<file path="config.mk">
export PLATFORM = ihp-sg13g2
export DESIGN_NAME = decode_stage
export DESIGN_NICKNAME = d
export VERILOG_FILES = /design/src/rtl/decode_stage.sv
export SDC_FILE = /design/constraint.sdc
export NUM_CORES = 1
export LEC_CHECK = 0
export ABC_AREA = 1
export BUFFER_PORTS_ARGS = -buffer_cell sg13g2_buf_2
export CORE_UTILIZATION = 50
export DETAILED_ROUTE_END_ITERATION = 16
export PLACE_DENSITY = 0.89
export REMOVE_ABC_BUFFERS = 1
export SYNTH_ARGS = -nofsm -noshare
export SYNTH_HDL_FRONTEND = slang
export SYNTH_SLANG_ARGS = --single-unit
</file>
<file path="constraint.sdc">
create_clock -name clk -period 2.75 [get_ports clk]
set_clock_uncertainty 0.05 [all_clocks]
set_input_delay 0.275 -clock clk [delete_from_list [all_inputs] [get_ports clk]]
set_output_delay 0.275 -clock clk [all_outputs]
set_load 0.01 [all_outputs]
</file>
<file path="src/rtl/decode_stage.sv">
// Registered decode stage with load-use interlock and HLT drain/halt FSM; control word appears one edge after accept.
// Backpressure: instr_rdy drops on load-use hazard, during drain and once halted; the stage itself is never stalled downstream.
module decode_stage #(
   parameter int IW        = 16,
   parameter int RW        = 4,
   parameter int DRAIN_CYC = 3
) (
   input  logic          clk,
   input  logic          rst_n,
   input  logic          instr_vld,
   input  logic [IW-1:0] instr,
   output logic          instr_rdy,
   input  logic          z_flag,
   input  logic          flush,
   output logic          ctl_vld,
   output logic          rdEnReg1,
   output logic          rdEnReg2,
   output logic          wrRegEn,
   output logic          memRd,
   output logic          memWr,
   output logic          mem2reg,
   output logic          sawBr,
   output logic          sawJ,
   output logic          aluSrc,
   output logic [RW-1:0] rdReg1,
   output logic [RW-1:0] rdReg2,
   output logic [RW-1:0] wrReg,
   output logic [3:0]    aluOp,
   output logic [3:0]    shAmt,
   output logic          halted
);

   // Opcode and ALU encodings shared with the single-cycle core's defines.v.
   localparam logic [3:0] OP_ADD = 4'h0, OP_ADDZ = 4'h1, OP_SUB = 4'h2, OP_AND = 4'h3,
                          OP_NOR = 4'h4, OP_SLL  = 4'h5, OP_SRL = 4'h6, OP_SRA = 4'h7,
                          OP_LW  = 4'h8, OP_SW   = 4'h9, OP_LHB = 4'hA, OP_LLB = 4'hB,
                          OP_B   = 4'hC, OP_JAL  = 4'hD, OP_JR  = 4'hE, OP_HLT = 4'hF;
   localparam logic [3:0] ALU_ADD = 4'h0, ALU_SUB = 4'h1, ALU_AND = 4'h2, ALU_NOR = 4'h3,
                          ALU_SLL = 4'h4, ALU_SRL = 4'h5, ALU_SRA = 4'h6, ALU_LHB = 4'h7,
                          ALU_LLB = 4'h8, ALU_NOP = 4'hF;

   typedef struct packed {
      logic          rd1;
      logic          rd2;
      logic          wr;
      logic          mrd;
      logic          mwr;
      logic          br;
      logic          j;
      logic [RW-1:0] r1;
      logic [RW-1:0] r2;
      logic [RW-1:0] w;
      logic [3:0]    alu;
      logic [3:0]    sh;
   } ctl_t;

   typedef enum logic [1:0] {RUN, DRAIN, HALTED} state_t;

   state_t     state_q, state_d;
   logic [3:0] cnt_q, cnt_d;
   ctl_t       ctl_q, ctl_d, dec;
   logic       vld_q, vld_d;
   logic [3:0] opc;
   logic       load_use, stall, take;

   assign opc = instr[IW-1:IW-4];

   always_comb begin
      dec     = '0;
      dec.r1  = (opc == OP_LHB || opc == OP_SW) ? RW'(instr[11:8]) : RW'(instr[7:4]);
      dec.r2  = RW'(instr[3:0]);
      dec.sh  = instr[3:0];
      dec.w   = (opc == OP_JAL) ? '1 : RW'(instr[11:8]);
      case (opc)
         OP_ADD:  begin dec.rd1 = 1'b1; dec.rd2 = 1'b1; dec.wr = 1'b1; dec.alu = ALU_ADD; end
         OP_ADDZ: begin dec.rd1 = 1'b1; dec.rd2 = 1'b1; dec.wr = z_flag;
                        dec.alu = z_flag ? ALU_ADD : ALU_NOP; end
         OP_SUB:  begin dec.rd1 = 1'b1; dec.rd2 = 1'b1; dec.wr = 1'b1; dec.alu = ALU_SUB; end
         OP_AND:  begin dec.rd1 = 1'b1; dec.rd2 = 1'b1; dec.wr = 1'b1; dec.alu = ALU_AND; end
         OP_NOR:  begin dec.rd1 = 1'b1; dec.rd2 = 1'b1; dec.wr = 1'b1; dec.alu = ALU_NOR; end
         OP_SLL:  begin dec.rd1 = 1'b1; dec.wr = 1'b1; dec.alu = ALU_SLL; end
         OP_SRL:  begin dec.rd1 = 1'b1; dec.wr = 1'b1; dec.alu = ALU_SRL; end
         OP_SRA:  begin dec.rd1 = 1'b1; dec.wr = 1'b1; dec.alu = ALU_SRA; end
         OP_LW:   begin dec.rd1 = 1'b1; dec.wr = 1'b1; dec.mrd = 1'b1; dec.alu = ALU_ADD; end
         OP_SW:   begin dec.rd1 = 1'b1; dec.mwr = 1'b1; dec.alu = ALU_ADD; end
         OP_LHB:  begin dec.rd1 = 1'b1; dec.wr = 1'b1; dec.alu = ALU_LHB; end
         OP_LLB:  begin dec.wr = 1'b1; dec.alu = ALU_LLB; end
         OP_B:    begin dec.br = 1'b1; end
         OP_JAL:  begin dec.j = 1'b1; dec.wr = 1'b1; end
         OP_JR:   begin dec.j = 1'b1; dec.rd1 = 1'b1; end
         default: begin end
      endcase
   end

   // The bubble loaded during a stall clears the LW from the output register, so a stall lasts one cycle.
   assign load_use  = vld_q & ctl_q.mrd &
                      ((dec.rd1 & (dec.r1 == ctl_q.w)) | (dec.rd2 & (dec.r2 == ctl_q.w)));
   assign stall     = load_use & ~flush;
   assign instr_rdy = (state_q == RUN) & ~stall;
   assign take      = instr_vld & instr_rdy & ~flush;

   always_comb begin
      state_d = state_q;
      cnt_d   = cnt_q;
      case (state_q)
         RUN: begin
            if (take && opc == OP_HLT) begin
               state_d = DRAIN;
               cnt_d   = 4'd0;
            end
         end
         DRAIN: begin
            if (flush) begin
               state_d = RUN;
               cnt_d   = 4'd0;
            end else if (cnt_q == 4'(DRAIN_CYC - 1)) begin
               state_d = HALTED;
               cnt_d   = 4'd0;
            end else begin
               cnt_d = cnt_q + 4'd1;
            end
         end
         HALTED:  state_d = HALTED;
         default: state_d = RUN;
      endcase
   end

   assign ctl_d = take ? dec : '0;
   assign vld_d = take;

   always_ff @(posedge clk or negedge rst_n) begin
      if (!rst_n) begin
         state_q <= RUN;
         cnt_q   <= 4'd0;
         ctl_q   <= '0;
         vld_q   <= 1'b0;
      end else begin
         state_q <= state_d;
         cnt_q   <= cnt_d;
         ctl_q   <= ctl_d;
         vld_q   <= vld_d;
      end
   end

   assign ctl_vld  = vld_q;
   assign rdEnReg1 = ctl_q.rd1;
   assign rdEnReg2 = ctl_q.rd2;
   assign wrRegEn  = ctl_q.wr;
   assign memRd    = ctl_q.mrd;
   assign memWr    = ctl_q.mwr;
   assign mem2reg  = ctl_q.mrd;
   assign sawBr    = ctl_q.br;
   assign sawJ     = ctl_q.j;
   assign aluSrc   = ctl_q.rd2;
   assign rdReg1   = ctl_q.r1;
   assign rdReg2   = ctl_q.r2;
   assign wrReg    = ctl_q.w;
   assign aluOp    = ctl_q.alu;
   assign shAmt    = ctl_q.sh;
   assign halted   = (state_q == HALTED);

endmodule

</file>
Word-level counts from Yosys, hierarchy flattened --
Cells that the tools add are included.
Word-level totals: output and inout bits 32, register bits after elaboration 34
Operators by class: mux-type cells 20, bitwise operators 11, reduce and logical (&&, ||, !) cells 11, equal/unequal tests 22, $add $sub $neg 1
Operators by type and width (count):
- case mux 4 bit (9 select lines) | 1
- equality test 4 bit, second input constant | 8
- two-way mux 27 bit | 1
- two-way mux 4 bit | 6
- equality test 4 x 3 -> 1 bit, second input constant | 4
- equality test 4 x 2 -> 1 bit, second input constant | 3
- OR reduction 12 bit | 1
- OR reduction 11 bit | 1
- bitwise AND 1 bit | 8
- equality test 4 bit | 2
- case mux 4 bit (2 select lines) | 1
- two-way mux 1 bit | 6
- two-way mux 2 bit | 3
- case mux 2 bit (3 select lines) | 1
- OR reduction 5 bit | 1
- adder 4 x 1 -> 4 bit, second input constant | 1
- equality test 4 x 1 -> 1 bit, second input constant | 1
- logical NOT 4 bit | 1
- AND reduction 2 bit | 2
- inequality test 3 bit, second input constant | 1
- equality test 2 x 1 -> 1 bit, second input constant | 1
- equality test 2 bit, second input constant | 1
- logical NOT 2 bit | 1
- inequality test 2 x 1 -> 1 bit, second input constant | 1
- 7 further kinds | 8

Longest topological paths before layout --
Gate-level depths: netlist of the first run.
depth after elaboration 15, gate-level depth with buffers 16, gate-level depth less buffers 16

Least setup slack after synthesis of the first run --
No wires, ideal clock.
kind input port to flip-flop, start input instr[12], end register ctl_q, in the netlist wrRegEn, path slack 1266 ps, path buffers 2, arrival time 1311 ps, stages 11, cells stage by stage xor2_1 -> nand2_2 -> o21ai_1 -> xnor2_1 -> nand3_1 -> nand2_2 -> a21oi_2 -> nand2_1 -> buf_4 -> buf_8 -> a21oi_1
RTL lines:
- start, declared | RTL line 11 | input logic [IW-1:0] instr,
- end signal, assigned | RTL line 140 | ctl_q <= ctl_d;
- end, declared | RTL line 61 | ctl_t ctl_q, ctl_d, dec;

==> results of run 1 <==
-- flip-flops by register name (all words and copies together), names as in the netlist --
| signal | flops |
|---|---|
| rdEnReg1 | 1 |
| aluOp | 4 |
| sawJ | 1 |
| wrReg | 4 |
| memWr | 1 |
| state_q | 2 |
| wrRegEn | 1 |
| rdReg2 | 4 |
| cnt_q | 4 |
| sawBr | 1 |
| mem2reg | 1 |
| rdReg1 | 4 |
| aluSrc | 1 |
| ctl_vld | 1 |
-- synth_stat cells --
| cell | instances | area, µm² |
|---|---|---|
| nand3_1 | 14 | 127 |
| xor2_1 | 3 | 43.5 |
| buf_4 | 1 | 14.5 |
| nor2_2 | 1 | 10.9 |
| nand2_1 | 33 | 240 |
| nand2b_1 | 3 | 27.2 |
| nor2_1 | 17 | 123 |
| buf_8 | 1 | 23.6 |
| xnor2_1 | 3 | 43.5 |
| buf_1 | 6 | 43.5 |
| nand2_2 | 3 | 32.7 |
| nor3_1 | 2 | 18.1 |
| a21oi_1 | 12 | 109 |
| a21oi_2 | 1 | 14.5 |
| nor2b_1 | 13 | 118 |
| nand4_1 | 3 | 32.7 |
| dfrbpq_1 | 30 | 1470 |
| inv_1 | 25 | 136 |
| o21ai_1 | 4 | 36.3 |
| and3_1 | 2 | 25.4 |
| nor4_1 | 1 | 10.9 |
-- placed cells by master (no fill, tap or decap) --
master and n:
xnor2_1 3, nand3_1 14, buf_4 9, buf_1 6, xor2_1 3, nor2b_1 13
nor3_1 2, nor2_2 1, and3_1 2, nand4_1 3, inv_1 27, a21oi_2 1
dfrbpq_1 30, a21oi_1 12, nand2_1 33, nor2_1 17, nand2b_1 3, nor4_1 1
buf_2 52, o21ai_1 4, nand2_2 3
-- power by group --
part           internal (mW)  total (mW)  switching [mW]
Clock                  0.121       0.218          0.0961
Sequential             0.613       0.619         0.00667
Combinational         0.0360      0.0824          0.0463
Total                  0.770       0.919           0.149
-- layout make-up --
class                   count  area share (%)
repair buffers             58            15.7
flip-flops and latches     30            44.9
inverters                  25            4.16
clock inverters             2           0.332
clock buffers               9            3.99
multi-input cells         115            30.9
-- per-stage QoR --
stage	cells	util, %	power (mW)	setup WS (ps)	hold WS [ps]
final	239	62.5	0.919	938	175
after CTS	239	62.5	0.926	962	168
after global routing	239	62.5	0.954	760	158
after floorplan	170	-	0.667	1030	216
after global placement	228	59.8	0.705	837	225
after detailed placement	228	59.8	0.708	747	231
-- logic make-up (layout without fill, tap and decap cells) --
group / count (synthesis) / in the layout / share of synthesized area, %
buffers and inverters: 33 / 94 / 8.06
AND/OR/NAND/NOR: 92 / 92 / 28.4
AO/OA/AOI/OAI: 17 / 17 / 5.91
XOR/XNOR: 6 / 6 / 3.23
flip-flops: 30 / 30 / 54.4
-- worst max-delay path by stage --
stage | start | endpoint | slack (ps) | cells after the start
final | instr[13] | aluOp[3] | 940 | 15
after global routing | instr[13] | aluOp[3] | 760 | 15
after CTS | instr[13] | aluOp[3] | 960 | 15
after detailed placement | instr[13] | aluOp[3] | 750 | 15
after global placement | instr[13] | aluOp[3] | 840 | 15
after floorplan | instr[12] | aluOp[3] | 1030 | 11
-- routing by layer --
layer / GRT usage, % / vias up / share of wire (%)
Metal2: 17.4 / 555 / 56
Metal1: - / 700 / -
Metal3: 8.05 / 36 / 41
Metal4: 0 / 0 / 2.6
Metal5: 0 / - / 0
==> results.md, run 1 <==
* Starting Density at 51.5%
* Relative slew slack at 88.9%
* Chip height at 108 µm
* Final hold viol count at 0
* CTS Sinks at 30
* CTS root buf: buf_4
* CP arrival at 1840 ps
* Post-route ant nets at 0
* CP required at 2780 ps
* Core region area at 0.00524 mm²
* Area of the die at 0.0118 mm²
* First-pass GRT wire length at 7830 µm
* Worst Setup End Kind: flop
* CP startpoint kind: primary input
* FMAX at 552 MHz
* Setup CP Type: in2reg
* Period minus WS final at 1810 ps
* Via density at 5.40
* Fin nets at 260
* Final Cycle Share at 65.9%
* Crit-path cells: buf_2, xor2_1, nand3_1, nand2_1, nand2_1, nand2_1, nor2_1, nand3_1, nand2_2, a21oi_2, nand2_1, buf_1, inv_1, nand2_1, o21ai_1
* I/O pins at 53
* Mapped cell area at 0.00270 mm²
* Max-fanout violation count at 0
* # diodes at 0
* Status: finished, final reports clean
* Gr ovfl total at 0
* Worst vdd ir at 1.43 mV
* WL final at 4890 µm
* Syn Area/Cell at 15.2 µm²
* Warnings, synthesis at 1
* Critical path buffers and inverters at 3
* Post-CTS Hold Buffers at 0
* Tot GR Track Use at 6.04%
* H-tree levels at 3
* Metal3 WL at 2020 µm
* Wire length per cell at 20.5 µm
* Largest net degree at the start of global routing at 9
* Pwr/cell area at 281 mW/mm²
* Placement row count at 19
* Final setup fails at 0
* DP Area at 0.00313 mm²
* HPWL Detailed at 4090 µm
* CP Max Fanout at 8
* FF-to-FF path depth at 12
* Slew @ Worst Pin at 278 ps
* Tap cells at 0
* Sum of negative setup slack at 0 ps
* Crit-path max cell delay at 240 ps
* Drt pass-1 iters at 4
* Initial antenna violation count at 0
* Worst-Skew Late Latency at 210 ps
* DR WL Metal4 at 126 µm
* Number of max-cap violations at 0
* Clk buf depth at 2
* Hold Crit Endpoint: rdReg2[1]
* Register area at 0.00147 mm²
* CTS Buf Count at 9
* Iteration-0 DRC Markers at 67
* Setup bufs post-CTS at 0
* Leak at 143 nW
* Share of cells above drive strength 1 at 27.6%
* I/O Buffers at 52
* Hold Path Origin: instr[1]
* RR Startpoint: wrReg[1]
* Pins Over Slew Limit at 0
* Final Instance Area at 0.00327 mm²
* Multi-input logic area at 0.00101 mm²
* GPL Wtd Cong at 0.520
* CP dominant cell by count: nand2_1
* Die W at 108 µm
* Vias in the first global route at 1,279
* Yosys cell types at 21
* Register clock-pin slew on the reported worst setup and hold paths at 40 ps
* Fillers at 261
* Worst hold path class: in2reg
* Hold Crit Depth at 2
* Syn Inst Count at 178
* Via count at 1,291
* Synthesis-stage register bit count at 30
* Post-CTS sizing at 0
* Seq/Total Area, Yosys at 54.4%
* CTS tree: done
* Wl on Metal2 at 2740 µm
* Crit path max-delay family: simple AND/OR/NAND/NOR gates
* Post-route DRC at 0
* RSZ-0062 raised after global routing: no
* Slowest CP cell: xor2_1
* Layout area overhead at 21.3%
* Reg2reg end: aluOp[3]
* R2r setup slk at 1310 ps
(Power assumes the default switching activity.)
==> inputs of run 2 (changes only) <==
--- a/config.mk
+++ b/config.mk
@@ -5,11 +5,11 @@
 export SDC_FILE = /design/constraint.sdc
 export NUM_CORES = 1
 export LEC_CHECK = 0
-export ABC_AREA = 1
+export ABC_AREA = 0
 export BUFFER_PORTS_ARGS = -buffer_cell sg13g2_buf_2
-export CORE_UTILIZATION = 50
+export CORE_UTILIZATION = 47
 export DETAILED_ROUTE_END_ITERATION = 16
-export PLACE_DENSITY = 0.89
+export PLACE_DENSITY = 0.87
 export REMOVE_ABC_BUFFERS = 1
 export SYNTH_ARGS = -nofsm -noshare
 export SYNTH_HDL_FRONTEND = slang
==> constraint.sdc (replaced) <==
create_clock -name clk -period 1.5 [get_ports clk]
set_clock_uncertainty 0.05 [all_clocks]
set_input_delay 0.15 -clock clk [delete_from_list [all_inputs] [get_ports clk]]
set_output_delay 0.15 -clock clk [all_outputs]
set_load 0.01 [all_outputs]
==> results.md, run 2 <==
* I/O pins at 53 (unchanged)
* Leak at 165 nW (+15%)
* Commonest non-fill, non-tap cell in the layout: buf_2
* Hold Crit Endpoint: rdReg2[1]
* GPL Wtd Cong at 0.475 (-8.7%)
* Core region area at 0.00591 mm² (+13%)
* Mux share of post-synthesis cell area at 3.11% (+3.1 points)
* Pwr/cell area at 453 mW/mm² (+61%)
* Post-route DRC at 0 (unchanged)
* Setup crit start: wrReg[1]
* Syn Inst Count at 171 (-3.9%)
* Synth area leaders: dfrbpq_1 (50%), nor2_2 (4.5%), o21ai_1 (3.7%)
* Synthesis-stage register bit count at 30 (unchanged)
* Period minus WS final at 1350 ps
* CTS root buf: buf_4
* Post-synth top area cell: dfrbpq_1
* Reg2reg end: aluOp[1]
* CTS Buf Count at 9 (unchanged)
* Largest net degree at the start of global routing at 9 (unchanged)
* Gr ovfl total at 0 (unchanged)
* Layout Utilization at 59.2% (-3.3 points)
* Count leader, synth: dfrbpq_1
* Fraction of the mapped netlist area in compound gates at 9.51% (+3.6 points)
* Syn Area/Cell at 17.1 µm² (+13%)
* Sum of negative setup slack at 0 ps (unchanged)
* Number of max-cap violations at 0 (unchanged)
* CP arrival at 1390 ps (-450 ps)
* CP Max Fanout at 5 (-3)
* Vias in the first global route at 1,352 (+5.7%)
* RR Startpoint: wrReg[1]
* Worst hold path class: in2reg
* FMAX at 740 MHz
* R2r setup slk at 150 ps (-1160 ps)
* Tot GR Track Use at 6.08% (+0.041 points)
* Main combinational cell family by area after synthesis: simple AND/OR/NAND/NOR gates
* WL final at 5570 µm (+14%)
* FF-to-FF path depth at 6 (-6)
* Metal3 WL at 2310 µm (+14%)
* Fin nets at 255 (-1.9%)
* Tap cells at 0 (unchanged)
* Setup CP Type: reg2reg
* Chip height at 114 µm (+4.9%)
* Drt pass-1 iters at 4 (unchanged)
* Hold Path Origin: instr[1]
* HPWL Detailed at 4440 µm (+8.6%)
* Area of the die at 0.0130 mm² (+10%)
* Wl on Metal2 at 3140 µm (+15%)
* Layout area overhead at 20.0%
* Pins Over Slew Limit at 0 (unchanged)
* Final Cycle Share at 90.1%
* Final hold viol count at 0 (unchanged)
* CP required at 1540 ps (-1240 ps)
* Simple-gate area share of the yosys netlist at 25.0% (-3.3 points)
* Seq/Total Area, Yosys at 50.3% (-4.1 points)
* CTS Sinks at 30 (unchanged)
* Starting Density at 49.4% (-2.2 points)
* Post-synth top area share at 50.3% (-4.1 points)
* Max-fanout violation count at 0 (unchanged)
* Initial antenna violation count at 0 (unchanged)
* Placement row count at 20 (+1)
* Register clock-pin slew on the reported worst setup and hold paths at 40 ps (about the same)
* Hold Crit Depth at 3 (+1)
* CP startpoint kind: flop
* # diodes at 0 (unchanged)
* Iteration-0 DRC Markers at 89 (+33%)
* Warnings, synthesis at 1 (unchanged)
* Post-CTS Hold Buffers at 0 (unchanged)
* Mapped cell area at 0.00292 mm² (+8.1%)
* Xor and xnor area share after synthesis at 5.97% (+2.7 points)
* Final setup fails at 0 (unchanged)
* Commonest cells after routing, fill and taps aside: buf_2 (54), dfrbpq_1 (30), nor2_1 (14)
* Wire length per cell at 23.8 µm (+16%)
* I/O Buffers at 52 (unchanged)
* DR WL Metal4 at 122 µm (-3.2%)
* Worst vdd ir at 2.25 mV (+57%)
* Tot Pwr at 1.59 mW (+73%)
* Status: finished, final reports clean
* CTS tree: done
* Via count at 1,336 (+3.5%)
* Slew @ Worst Pin at 239 ps (-39.0 ps)
* Die W at 114 µm (+4.9%)
* Top cells by count, synth: dfrbpq_1 (30), nor2_1 (14), nor2_2 (12), o21ai_1 (12), inv_1 (10)
* Share of cells above drive strength 1 at 36.3% (+8.7 points)
* Yosys cell types at 31 (+48%)
* First-pass GRT wire length at 8530 µm (+8.9%)
* H-tree levels at 3 (unchanged)
* Worst Setup End Kind: flop
* Primary FF master, synth: dfrbpq_1
* Post-route ant nets at 0 (unchanged)
* Worst-Skew Late Latency at 210 ps (about the same)
* Clk buf depth at 2 (unchanged)
* RSZ-0062 raised after global routing: no
* Relative slew slack at 90.5% (+1.6 points)
* Via density at 5.71 (+5.7%)
[run 2: cells by family after synthesis]
group | count (synthesis)
flip-flops | 30
buffers and inverters | 22
XOR/XNOR | 12
multiplexers | 5
AO/OA/AOI/OAI | 26
AND/OR/NAND/NOR | 76
[run 2: worst max-delay path by stage]
stage	to	slack, ps	depth (start not counted)
2_1_floorplan	aluOp[1]	-310	5
3_3_place_gp	sawJ	90	8
3_5_place_dp	sawJ	60	7
4_1_cts	sawJ	130	6
5_1_grt	wrReg[3]	9	6
6_report	aluOp[1]	150	6
[run 2: report_power, final]
part	internal, mW	switching (mW)
combinational	0.0485	0.0580
sequential	1.08	0
clock	0.223	0.181
total	1.35	0.239
[run 2: final cells by class]
cell class | count | area [µm²]
fill | 339 | 2410
timing repair buffer | 63 | 555
clock buffer | 9 | 131
inverter | 11 | 61.7
multi-input combinational | 119 | 1270
clock inverter | 2 | 10.9
sequential | 30 | 1470
[run 2: critical path, cell delays in order, from the launching register on]
cell      delay, ps
dfrbpq_1        220
xor2_1          130
nor4_1          250
a21oi_1         140
o21ai_1         130
buf_1           230
nor2_2           70
[run 2: per-stage QoR]
stage / instance area, µm² / worst slack [ps] / hold WS, ps / std cells
after floorplan: 2810 / -315 / 170 / 160
after global placement: 3360 / 86.3 / 209 / 223
after detailed placement: 3360 / 56.3 / 218 / 223
after CTS: 3500 / 126 / 52.0 / 234
after global routing: 3500 / 9.34 / 47.8 / 234
final: 3500 / 148 / 62.2 / 234
[run 2: what timing repair did]
item                                    in CTS  in global routing
endpoints found under the setup margin       0                  7
resized for setup                            0                  1
setup buffers                                0                  0
[run 2: metal layers]
metal	vias to the layer above	part of all wire [%]	GRT usage, %
Metal5	-	0	0
Metal4	0	2.2	0
Metal3	26	41	8.71
Metal2	594	56	16.6
Metal1	716	-	-
==> inputs of run 3 (changes only) <==
--- a/config.mk
+++ b/config.mk
@@ -6,10 +6,10 @@
 export NUM_CORES = 1
 export LEC_CHECK = 0
 export ABC_AREA = 0
-export BUFFER_PORTS_ARGS = -buffer_cell sg13g2_buf_2
-export CORE_UTILIZATION = 47
+export CORE_UTILIZATION = 50
 export DETAILED_ROUTE_END_ITERATION = 16
-export PLACE_DENSITY = 0.87
+export DONT_BUFFER_PORTS = 1
+export PLACE_DENSITY = 0.8
 export REMOVE_ABC_BUFFERS = 1
 export SYNTH_ARGS = -nofsm -noshare
 export SYNTH_HDL_FRONTEND = slang
==> results.md, run 3 (synthesis results as in run 2) <==
* Status: finished, final reports clean
* Setup CP Type: reg2reg
* Period minus WS final at 1390 ps (+38.7 ps)
* Area of the die at 0.0124 mm² (-4.2%)
* WHS at 8.21 ps (-54.0 ps)
* Vias in the first global route at 1,095 (-19%)
* Final hold viol count at 0 (unchanged)
* Iteration-0 DRC Markers at 154 (+73%)
* Final Cycle Share at 92.7% (+2.6 points)
* Drt pass-1 iters at 4 (unchanged)
* Post-CTS Hold Buffers at 7 (+7)
* RSZ-0062 raised after global routing: no
* Post-route ant nets at 0 (unchanged)
* H-tree levels at 3 (unchanged)
* Layout area overhead at 7.46%
* CTS Sinks at 30 (unchanged)
* Commonest non-fill, non-tap cell in the layout: dfrbpq_1
* Leak at 162 nW (-1.8%)
* Layout Utilization at 57.6% (-1.6 points)
* Commonest cells after routing, fill and taps aside: dfrbpq_1 (30), nor2_1 (14), inv_1 (12), o21ai_1 (12), nor2_2 (12)
* Final Instance Area at 0.00314 mm² (-10%)
* Starting Density at 53.6% (+4.2 points)
* Chip height at 111 µm (-2.1%)
* Share of cells above drive strength 1 at 17.1% (-19 points)
* CTS tree: done
* Tap cells at 0 (unchanged)
* Core region area at 0.00545 mm² (-7.9%)
* CP Max Fanout at 7 (+2)
* GPL Wtd Cong at 0.450 (-5.2%)
* Worst Setup End Kind: flop
* Number of max-cap violations at 0 (unchanged)
* CP required at 1550 ps (about the same)
* Worst-Skew Late Latency at 220 ps (about the same)
* CP startpoint kind: flop
* Clk buf depth at 2 (unchanged)
* I/O Buffers at 0 (-100%)
* Worst vdd ir at 2.18 mV (-2.9%)
* Max-fanout violation count at 0 (unchanged)
* Final setup margin at 109 ps (-38.7 ps)
* Pins Over Slew Limit at 0 (unchanged)
* First-pass GRT wire length at 7780 µm (-8.8%)
* CTS Buf Count at 9 (unchanged)
* CTS root buf: buf_4
* Setup slack at placement at 140 ps (+83.4 ps)
* CP arrival at 1440 ps (+50 ps)
* Initial antenna violation count at 0 (unchanged)
* Post-route DRC at 0 (unchanged)
* Setup bufs post-CTS at 0 (unchanged)
* # diodes at 0 (unchanged)
* Pwr/cell area at 499 mW/mm² (+10%)
* WL final at 5300 µm (-4.8%)
* Final setup fails at 0 (unchanged)
* Post-CTS sizing at 0 (unchanged)
* Die W at 111 µm (-2.1%)
* Worst hold path class: in2reg
* FMAX at 719 MHz (-2.8%)
* Register clock-pin slew on the reported worst setup and hold paths at 40 ps (about the same)
* Tot GR Track Use at 6.00% (-0.079 points)
* Gr ovfl total at 0 (unchanged)
* Largest net degree at the start of global routing at 17 (+8)
* Via density at 6.64 (+16%)
* Fin nets at 208 (-18%)
* HPWL Detailed at 3920 µm (-12%)
* Slew @ Worst Pin at 229 ps (-9.39 ps)
* Placement row count at 19 (-5.0%)
* Relative slew slack at 90.8% (+0.37 points)
* DP Area at 0.00284 mm² (-16%)
* Wire length per cell at 28.4 µm (+19%)
* I/O pins at 53 (unchanged)
* Via count at 1,242 (-7.0%)
run 3: worst paths after layout:
check                           startpoint         end  slack, ps  cells after the start
worst max-delay path              wrReg[1]   rdReg2[3]        110                      6
worst min-delay path             instr[10]    wrReg[2]          8                      2
worst max register to register    wrReg[1]   rdReg2[3]        110                      6
worst min register to register  state_q[1]  state_q[0]        220                      1
max in group asynchronous            rst_n  state_q[1]        450                      3
min in group asynchronous            rst_n    wrReg[3]        390                      1
run 3: routing by layer:
layer	global-route usage [%]	routed length [µm]
Metal2	17.0	2940
Metal3	8.21	2140
Metal4	0	220
Metal5	0	1
run 3: layout make-up:
class                           count  area [µm²]
Clock buffer                        9         131
Inverter                           11        61.7
Multi-Input combinational cell    119        1270
Sequential cell                    30        1470
Clock inverter                      2        10.9
Fill cell                         282        2310
Timing Repair Buffer               16         191
run 3: metrics by stage:
| step | power (mW) | TNS (ps) | std cells |
|---|---|---|---|
| floorplan | 1.14 | -6040 | 160 |
| global placement | 1.15 | 0 | 164 |
| detailed placement | 1.15 | 0 | 164 |
| CTS | 1.57 | 0 | 182 |
| global route | 1.62 | 0 | 187 |
| finish | 1.57 | 0 | 187 |
run 3: power by group:
group	internal, mW	total [mW]	switching (mW)
Clock	0.223	0.405	0.182
Sequential	1.08	1.08	0
Combinational	0.0452	0.0845	0.0393
run 3: critical path: stages, from the launching register on:
cell and delay [ps]:
dfrbpq_1 270, xnor2_1 140, nand4_1 160, mux2_1 160, o21ai_1 190, buf_1 240, nor2_2 60
